### src/rtl/dmem_pkg.sv
// Shared definitions for the data-memory arbiter: funct3 codes, MMIO window
// defaults and the response-tracking record.
package dmem_pkg;

    localparam logic [2:0] F3_LB  = 3'b000;
    localparam logic [2:0] F3_LH  = 3'b001;
    localparam logic [2:0] F3_LW  = 3'b010;
    localparam logic [2:0] F3_LBU = 3'b100;
    localparam logic [2:0] F3_LHU = 3'b101;
    localparam logic [2:0] F3_SB  = 3'b000;
    localparam logic [2:0] F3_SH  = 3'b001;
    localparam logic [2:0] F3_SW  = 3'b010;

    localparam logic [31:0] MMIO_BASE_DEFAULT = 32'h1000_0000;
    localparam int unsigned MMIO_SIZE_DEFAULT = 1024;
    localparam int unsigned MMIO_ADDR_W       = 10;

    // byte_off rides along with the record so the load can be lane-shifted later
    typedef struct packed {
        logic       valid;
        logic       owner;
        logic       is_mmio;
        logic [2:0] funct3;
        logic       err;
        logic [1:0] byte_off;
    } resp_t;

    function automatic logic access_ok(input logic [2:0] funct3, input logic [1:0] byte_off);
        logic ok;
        case (funct3)
            F3_LB, F3_LBU: ok = 1'b1;
            F3_LH, F3_LHU: ok = (byte_off[0] == 1'b0);
            F3_LW:         ok = (byte_off == 2'b00);
            default:       ok = 1'b0;
        endcase
        return ok;
    endfunction

endpackage

### src/rtl/load_extend.sv
// Lane-selects and sign/zero-extends a raw 32-bit memory word for a RISC-V load.
// Shared with the core's writeback stage.
module load_extend
    import dmem_pkg::*;
(
    input  logic [31:0] raw,
    input  logic [2:0]  funct3,
    input  logic [1:0]  byte_off,
    output logic [31:0] data
);

    logic [31:0] shifted;

    always_comb begin
        shifted = raw >> {byte_off, 3'b000};
        data    = shifted;
        case (funct3)
            F3_LB:   data = {{24{shifted[7]}}, shifted[7:0]};
            F3_LH:   data = {{16{shifted[15]}}, shifted[15:0]};
            F3_LBU:  data = {24'b0, shifted[7:0]};
            F3_LHU:  data = {16'b0, shifted[15:0]};
            default: data = shifted;
        endcase
    end

endmodule

### config.mk
export PLATFORM = ihp-sg13g2
export DESIGN_NAME = load_extend
export DESIGN_NICKNAME = d
export VERILOG_FILES = /design/src/rtl/dmem_pkg.sv /design/src/rtl/load_extend.sv
export SDC_FILE = /design/constraint.sdc
export NUM_CORES = 1
export LEC_CHECK = 0
export CAP_MARGIN = 20
export CORE_AREA = 20 20 83 86
export DETAILED_ROUTE_END_ITERATION = 7
export DIE_AREA = 0 0 103 106
export DONT_BUFFER_PORTS = 1
export PLACE_DENSITY_LB_ADDON = 0.05
export SLEW_MARGIN = 20
export SYNTH_ARGS = -nofsm -noshare
export SYNTH_HDL_FRONTEND = slang
export SYNTH_SLANG_ARGS = --single-unit
### constraint.sdc
create_clock -name vclk -period 0.9
set_input_delay 0.135 -clock vclk [all_inputs]
set_output_delay 0.135 -clock vclk [all_outputs]
set_load 0.03 [all_outputs]
Yosys cells after proc, flatten, opt, wreduce, memory -nomap -nowiden. Index checks and enable logic that the tools add are counted. Widths: inputs -> output; s select.

Register bits after elaboration: 0. Input port bits: 37.

Equality and inequality tests: 3. Shift operators: 1. Muxes and demuxes: 1. Reductions and logical operators: 1.

Operator list (count): $pmux 32 s4 (1); $shr 32x5->32 (1); $eq 3x3->1 const B (2); $eq 3x1->1 const B (1); $logic_not 3->1 (1).

Longest topological paths before layout. Gate-level depths: netlist of the first run.

Depth in word-level cells: 2. Depth in mapped cells: 7.

Worst setup path before layout of the first run. OpenSTA, ideal clock, no wires.

Path kind: input-to-output. Start: in byte_off[1]. End: out data[10]. Arrival time: 0.906 ns. Data required time: 0.765 ns. Path slack: -0.141 ns. Stages on the path: 4. Path buffers: 1. Cell sequence: buf_8 mux2_2 a221oi_1 a21oi_1.

Longest elaborated chain between the ends: 2.

RTL lines: start: declaration (line load_extend.sv:8) `input logic [1:0] byte_off,`; $shr 32x5->32 (line load_extend.sv:15) `shifted = raw >> {byte_off, 3'b000};`; $pmux 32 s4 (line load_extend.sv:17) `case (funct3)`; end: declaration (line load_extend.sv:9) `output logic [31:0] data`.

No other way between the ends.

Worst setup path after layout of the first run.
Start: in byte_off[1]. End: out data[29].

The elaborated chain is that of the path after synthesis.

==> impl_metrics.csv, run 1 <==
group,metric,value,unit
run_status,outcome,"finished, violations left",
run_status,violations,"setup timing",
global_routing,grt.metal3_usage,8.79,%
timing,setup_viol,24,
power,power.leakage,137,nW
setup_path,arrival,820,ps
final_layout,final_area,0.00171,mm²
detailed_routing,wl_metal4,55,µm
timing,period_share,107,%
timing,hold_viol,0,
synth,syn_inst,128,
setup_path,cp_max_fo,25,
setup_path,critPathKind,"primary input to primary output",
timing,slew_headroom,92.0,%
timing,drv_fanout,0,
synth,synth_area_leaders,"mux2_1 23%, nand2_1 22%, a21oi_1 16%",
synth,synth_top_area_share,23.4,%
die,coreArea,0.00377,mm²
final_layout,layout.nets,198,
placement,placedCellCount,155,
final_layout,diodes,0,
timing,tns,-1010,ps
power,p_sw,0.254,mW
global_routing,grt_pass1_wl,6.71,mm
global_routing,use_metal2,13.8,%
die,taps,0,
power,p_per_area,263,mW/mm²
die,initial_core_util,34.9,%
final_layout,fin_cells,159,
timing,hold_ws,396,ps
detailed_routing,num_vias,906,
global_routing,metal4_usage,0,%
power,report.power.total,0.450,mW
power,largestPowerGroup,"combinational logic",
detailed_routing,avgRoutedWirePerCell,28.6,µm
power,switching_share,56.3,%
die,ios,69,
final_layout,drive_gt1_share,28.3,%
hold_path,hold_start,"raw[26]",
detailed_routing,routed_wl,4.54,mm
power,ir_drop,1.21,mV
final_layout,seq_cells,0,
placement,dpl-instance-area,0.00166,mm²
power,p_comb,0.450,mW
final_layout,final_util,45.3,%
final_layout,nClkBuffers,0,
die,die-area,0.0109,mm²
power,p_seq_share,0,%
die,fp.dieW,103,µm
global_routing,grt_pass1_vias,941,
placement,place_congestion,0.561,
placement,io_buffers,0,
global_routing,grt_max_degree,37,
detailed_routing,wl_metal2,2.43,mm
synth,seq_area_frac_synth,0,%
timing,fmax,1040,MHz
die,rows,16,
power,p_seq,0,mW
final_layout,final_common_cell,"nand2_1",
global_routing,antenna_found_initial,0,
synth,syn_avg_cell_area,10.3,µm²
flow_run,maxCapViolations,0,
synth,synth_area,0.00132,mm²
detailed_routing,metal3_length,2.06,mm
synth,synth_top_area_cell,"mux2_1",
setup_path,crit_start,"byte_off[1]",
synth,synth_cell_types,20,
placement,post-place-ws,-87.1,ps
detailed_routing,dr.first_iter.drc_count,38,
synth,syn_nets,165,
final_layout,final_cell_mix,"23 x nand2_1, 20 x a21oi_1, 18 x buf_1",
die,die_h,106,µm
global_routing,overflow,0,
setup_path,cp-end-kind,"primary output",
synth,yosysWarnings,0,
setup_path,start_kind,"primary input",
hold_path,min_path_type,"primary input to primary output",
timing,slew_viol_final,0,
timing,period_minus_slack,959,ps
detailed_routing,drt-pass1-iter-count,4,
placement,dp_hpwl,3.78,mm
final_layout,area_growth,29.9,%
global_routing,busiest_layer,"Metal2",
power,p_int,0.196,mW
detailed_routing,ant_nets,0,
timing,max_slew.worst_pin.slew,200,ps
global_routing,track_usage,5.47,%
detailed_routing,vias_per_cell,5.70,
timing,layout_setup_ws,-59.1,ps
detailed_routing,drc,0,
setup_path,cp_data_required_time,760,ps
final_layout,seqCellArea,0,µm²
power,comb_power_share,100.0,%
timing,rsz0062_at_grt,"true",
## cells in the mapped netlist
| cell type | number |
|---|---|
| a21oi_1 | 23 |
| a221oi_1 | 1 |
| a22oi_1 | 1 |
| and3_1 | 1 |
| buf_1 | 5 |
| buf_4 | 1 |
| buf_8 | 3 |
| mux2_1 | 17 |
| mux2_2 | 1 |
| nand2_1 | 39 |
| nand2b_1 | 7 |
| nand3_1 | 2 |
| nand4_1 | 1 |
| nor2_1 | 3 |
| nor2b_1 | 9 |
| nor2b_2 | 2 |
| nor3_1 | 1 |
| o21ai_1 | 8 |
| or2_1 | 2 |
| xor2_1 | 1 |
## metal layers
| layer | vias to the layer above | part of all wire, % |
|---|---|---|
| Metal3 | 15 | 45 |
| Metal1 | 499 | - |
| Metal2 | 392 | 53 |
| Metal4 | 0 | 1.2 |
| Metal5 | - | 0 |
## path summary, 6_finish.rpt
| check | to | slack [ps] | depth (start not counted) |
|---|---|---|---|
| worst max-delay path | data[29] | -60 | 7 |
| worst min-delay path | data[26] | 400 | 2 |
## cell type report
class	instances	area, µm²
fillers	264	2060
multi-input cells	119	1270
repair buffers	40	441
## cells by family (layout without fill, tap and decap cells)
family	Yosys count	after routing	share of synthesized area (%)
simple gates	67	67	41.4
compound gates	33	33	23.3
mux	18	18	25.0
buf+inv	9	40	9.24
xor+xnor	1	1	1.10
## what timing repair did
| action | CTS | global route |
|---|---|---|
| pin swaps | 2 | 1 |
| resized for setup | 4 | 0 |
| setup buffers | 2 | 2 |
| endpoints found under the setup margin | 23 | 24 |
| hold buffers | 0 | 0 |
## worst max-delay path, cell delays in order
cell     delay [ps]
mux2_2          170
buf_1            80
nand3_1          30
and3_2          160
buf_8           100
nand2_2          50
buf_4            90
## power groups by stage
stage / Clock [mW] / Combinational [mW] / Sequential, mW
after detailed placement: 0 / 0.445 / 0
after global placement: 0 / 0.443 / 0
after floorplan: 0 / 0.350 / 0
after CTS: 0 / 0.454 / 0
after global routing: 0 / 0.483 / 0
No activity file was read; power rests on OpenSTA's default activity.
==> run 2, diff against run 1 <==
CORE_AREA = default   (was 20 20 83 86)
CORE_MARGIN = 20   (was default)
CORE_UTILIZATION = 23   (was default)
DIE_AREA = default   (was 0 0 103 106)
clock period = 1 ns   (was 0.9 ns; I/O delays follow)
==> run 2 against run 1 <==
Effect of this change: the run now ends clean; total power fell by 3.0%; count of clock-buffer cells in the layout did not move; core utilization fell by 13 points; worst hold slack improved by 32 ps; via count fell by 1.7%; routed wire length rose by 6.8%; global-route usage fell by 0.89 points.
==> impl_metrics.csv, run 2 (synthesis gave the netlist of run 1 again) <==
group,metric,value,unit
run_status,outcome,"finished clean",
final_layout,area_growth,34.6,%
detailed_routing,routed_wl,4.85,mm
final_layout,final_cell_mix,"24 x nand2_1, 17 x mux2_1, 16 x a21oi_1",
setup_path,cp_max_fo,25,
detailed_routing,avgRoutedWirePerCell,31.9,µm
die,die_h,116,µm
timing,fmax,1030,MHz
final_layout,fill_cells,398,
timing,slew_viol_final,0,
power,comb_power_share,100.0,%
flow_run,maxCapViolations,0,
timing,slew_headroom,84.0,%
timing,rsz0062_at_grt,"true",
hold_path,min_path_type,"primary input to primary output",
global_routing,grt_pass1_wl,6.88,mm
power,report.power.total,0.437,mW
power,p_int,0.202,mW
global_routing,track_usage,4.58,%
placement,placedCellCount,151,
detailed_routing,drt-pass1-iter-count,4,
placement,dp_hpwl,3.94,mm
final_layout,seqCellArea,0,µm²
detailed_routing,num_vias,891,
timing,drv_fanout,0,
power,p_comb,0.437,mW
power,p_seq_share,0,%
final_layout,nClkBuffers,0,
detailed_routing,ant_nets,0,
power,ir_drop,0.816,mV
timing,max_slew.worst_pin.slew,401,ps
final_layout,final_common_cell,"nand2_1",
final_layout,fin_cells,152,
final_layout,drive_gt1_share,32.9,%
clocking,cts_hold_buffers,0,
timing,tns,0,ps
die,initial_core_util,24.3,%
setup_path,cp_data_required_time,850,ps
global_routing,overflow,0,
timing,period_share,97.5,%
global_routing,grt_pass1_vias,921,
die,ios,69,
detailed_routing,drc,0,
final_layout,layout.nets,191,
power,switching_share,53.7,%
power,p_sw,0.235,mW
global_routing,grt_max_degree,37,
timing,hold_viol,0,
final_layout,final_util,32.7,%
die,coreArea,0.00541,mm²
placement,io_buffers,0,
final_layout,diodes,0,
setup_path,cp-end-kind,"primary output",
power,p_per_area,247,mW/mm²
detailed_routing,vias_per_cell,5.86,
global_routing,antenna_found_initial,0,
timing,setup_viol,0,
power,p_seq,0,mW
setup_path,critPathKind,"primary input to primary output",
power,largestPowerGroup,"combinational logic",
setup_path,start_kind,"primary input",
timing,period_minus_slack,975,ps
setup_path,arrival,820,ps
placement,place_congestion,0.581,
power,power.leakage,236,nW
die,rows,19,
die,fp.dieW,116,µm
timing,hold_ws,428,ps
final_layout,seq_cells,0,
detailed_routing,dr.first_iter.drc_count,37,
die,taps,0,
die,die-area,0.0134,mm²
[run 2: changes by cell type in the layout (fill, tap and decap cells not counted)]
cell | before | now
buf_4 | 15 | 13
a21oi_2 | 3 | 7
buf_2 | 5 | 2
buf_8 | 2 | 9
a21oi_1 | 20 | 16
buf_1 | 18 | 9
nand2_2 | 16 | 15
nand2_1 | 23 | 24
[run 2: through the flow]
step	setup WS (ps)	cell area [µm²]
after global placement	9.46	1610
after detailed placement	-23.1	1610
after global routing	-38.7	1770
after CTS	-2.48	1610
final	25.3	1770
after floorplan	-70.9	1350
[run 2: final timing paths]
kind | start | to | slack [ps] | cells after the start
worst max-delay path | byte_off[1] | data[27] | 30 | 6
worst min-delay path | raw[28] | data[28] | 430 | 2
[run 2: area by class of cell]
class	count	area (µm²)	area share, %
multi-input cells	119	1290	72.6
repair buffers	33	484	27.4
[run 2: power groups by stage]
stage / clock (mW) / sequential [mW] / combinational, mW
after CTS: 0 / 0 / 0.397
after global placement: 0 / 0 / 0.392
after global routing: 0 / 0 / 0.467
after floorplan: 0 / 0 / 0.295
after detailed placement: 0 / 0 / 0.394
[run 2: what timing repair did]
item / 4_1_cts / 5_1_grt
hold endpoints to repair: 0 / 0
setup buffers: 0 / 1
pin swaps: 0 / 2
setup endpoints to repair: 5 / 23
gates cloned: 0 / 0
gates resized for setup: 2 / 23
[run 2: worst max-delay path, stage by stage]
cell and delay (ps):
mux2_2 180, nand3_1 50, and3_2 190, buf_8 100, nand2_2 60, buf_8 90
[run 2: metal layers]
| metal | global-route usage, % | vias to the layer above | wire length [µm] |
|---|---|---|---|
| Metal4 | 0 | 0 | 24 |
| Metal3 | 7.92 | 6 | 2290 |
| Metal2 | 10.7 | 402 | 2530 |
| Metal5 | 0 | - | 0 |
| Metal1 | - | 483 | - |
==> run 3, diff against run 2 <==
CELL_PAD_IN_SITES_DETAIL_PLACEMENT = 1   (was default)
CELL_PAD_IN_SITES_GLOBAL_PLACEMENT = 1   (was default)
CORE_AREA = 20 20 83 86   (was default)
CORE_MARGIN = default   (was 20)
CORE_UTILIZATION = default   (was 23)
DIE_AREA = 0 0 103 106   (was default)
==> run 3 against run 2 <==
Effect of this change: core utilization is 8.9 points higher; sequential cell count stayed put; critical path depth is 1 lower; total power is 13% lower; first-iteration DRC count is 68% higher.
==> impl_metrics.csv, run 3 (synthesis gave the netlist of run 1 again) <==
group,metric,value,unit
setup_path,cp_max_fo,25,
global_routing,grt_pass1_wl,7.19,mm
die,fp.dieW,103,µm
timing,drv_fanout,0,
final_layout,layout.nets,187,
detailed_routing,routed_wl,4.72,mm
power,p_int,0.157,mW
setup_path,start_kind,"primary input",
placement,post-place-ws,2.13,ps
die,ios,69,
detailed_routing,dr.first_iter.drc_count,62,
run_status,outcome,"finished clean",
final_layout,final_cell_mix,"29 x nand2_1, 23 x a21oi_1, 17 x mux2_1",
setup_path,arrival,810,ps
power,switching_share,58.5,%
timing,fmax,1050,MHz
setup_path,cp_data_required_time,850,ps
die,taps,0,
die,initial_core_util,34.9,%
timing,period_share,95.7,%
power,p_seq_share,0,%
hold_path,min_path_type,"primary input to primary output",
placement,place_congestion,0.579,
placement,placedCellCount,148,
final_layout,fin_cells,148,
clocking,cts_setup_buffers,0,
global_routing,overflow,0,
setup_path,critPathKind,"primary input to primary output",
global_routing,track_usage,5.91,%
timing,layout_setup_ws,43.3,ps
final_layout,fill_cells,313,
final_layout,drive_gt1_share,22.3,%
power,p_sw,0.221,mW
power,comb_power_share,100.0,%
timing,slew_viol_final,0,
global_routing,grt_pass1_vias,963,
clocking,cts_resized,0,
power,largestPowerGroup,"combinational logic",
placement,io_buffers,0,
die,die-area,0.0109,mm²
detailed_routing,avgRoutedWirePerCell,31.9,µm
global_routing,antenna_found_initial,0,
power,power.leakage,129,nW
timing,setup_viol,0,
final_layout,nClkBuffers,0,
power,report.power.total,0.378,mW
power,p_per_area,241,mW/mm²
timing,max_slew.worst_pin.slew,385,ps
power,p_seq,0,mW
detailed_routing,wl_metal4,0,µm
detailed_routing,drt-pass1-iter-count,4,
placement,dp_hpwl,3.99,mm
detailed_routing,drc,0,
final_layout,seqCellArea,0,µm²
final_layout,diodes,0,
power,ir_drop,3.18,mV
detailed_routing,num_vias,886,
detailed_routing,vias_per_cell,5.99,
global_routing,grt_max_degree,37,
detailed_routing,metal3_length,2.02,mm
detailed_routing,ant_nets,0,
final_layout,final_util,41.6,%
clocking,cts_hold_buffers,0,
power,p_comb,0.378,mW
final_layout,seq_cells,0,
final_layout,final_common_cell,"nand2_1",
timing,period_minus_slack,957,ps
hold_path,whs_path_depth,2,
die,die_h,106,µm
setup_path,cp-end-kind,"primary output",
final_layout,area_growth,19.4,%
timing,slew_headroom,84.6,%
timing,rsz0062_at_grt,"true",
detailed_routing,wl_metal2,2.70,mm
die,coreArea,0.00377,mm²
die,rows,16,
flow_run,maxCapViolations,0,
timing,hold_viol,0,
## run 3: critical path, cell delays in order
cell	delay [ps]
mux2_1	170
a221oi_1	170
buf_4	170
a21oi_1	50
buf_4	100
## run 3: metrics by stage
| step | setup TNS [ps] | area [µm²] | hold WS [ps] |
|---|---|---|---|
| after floorplan | -497 | 1350 | 419 |
| after global placement | 0 | 1560 | 430 |
| after detailed placement | 0 | 1560 | 431 |
| after CTS | 0 | 1560 | 433 |
| after global routing | -430 | 1570 | 446 |
| final | 0 | 1570 | 428 |
## run 3: final timing paths
kind,startpoint,endpoint,slack (ps)
setup / recovery,byte_off[1],data[14],40
hold / removal,raw[28],data[28],430
## run 3: cell type report
type,count,area [µm²],area share [%]
multi-input combinational,119,1230,78.3
timing repair buffer,29,341,21.7
## run 3: power groups by stage
stage	clock network (mW)	registers, mW	logic, mW
after floorplan	0	0	0.295
after global placement	0	0	0.374
after detailed placement	0	0	0.380
after CTS	0	0	0.381
after global routing	0	0	0.408
## run 3: layer usage
metal	global-route usage [%]	up-vias	share of wire, %
Metal1	-	476	-
Metal2	16.0	410	57
Metal3	8.69	0	43
Metal4	0	0	0
Metal5	0	-	0
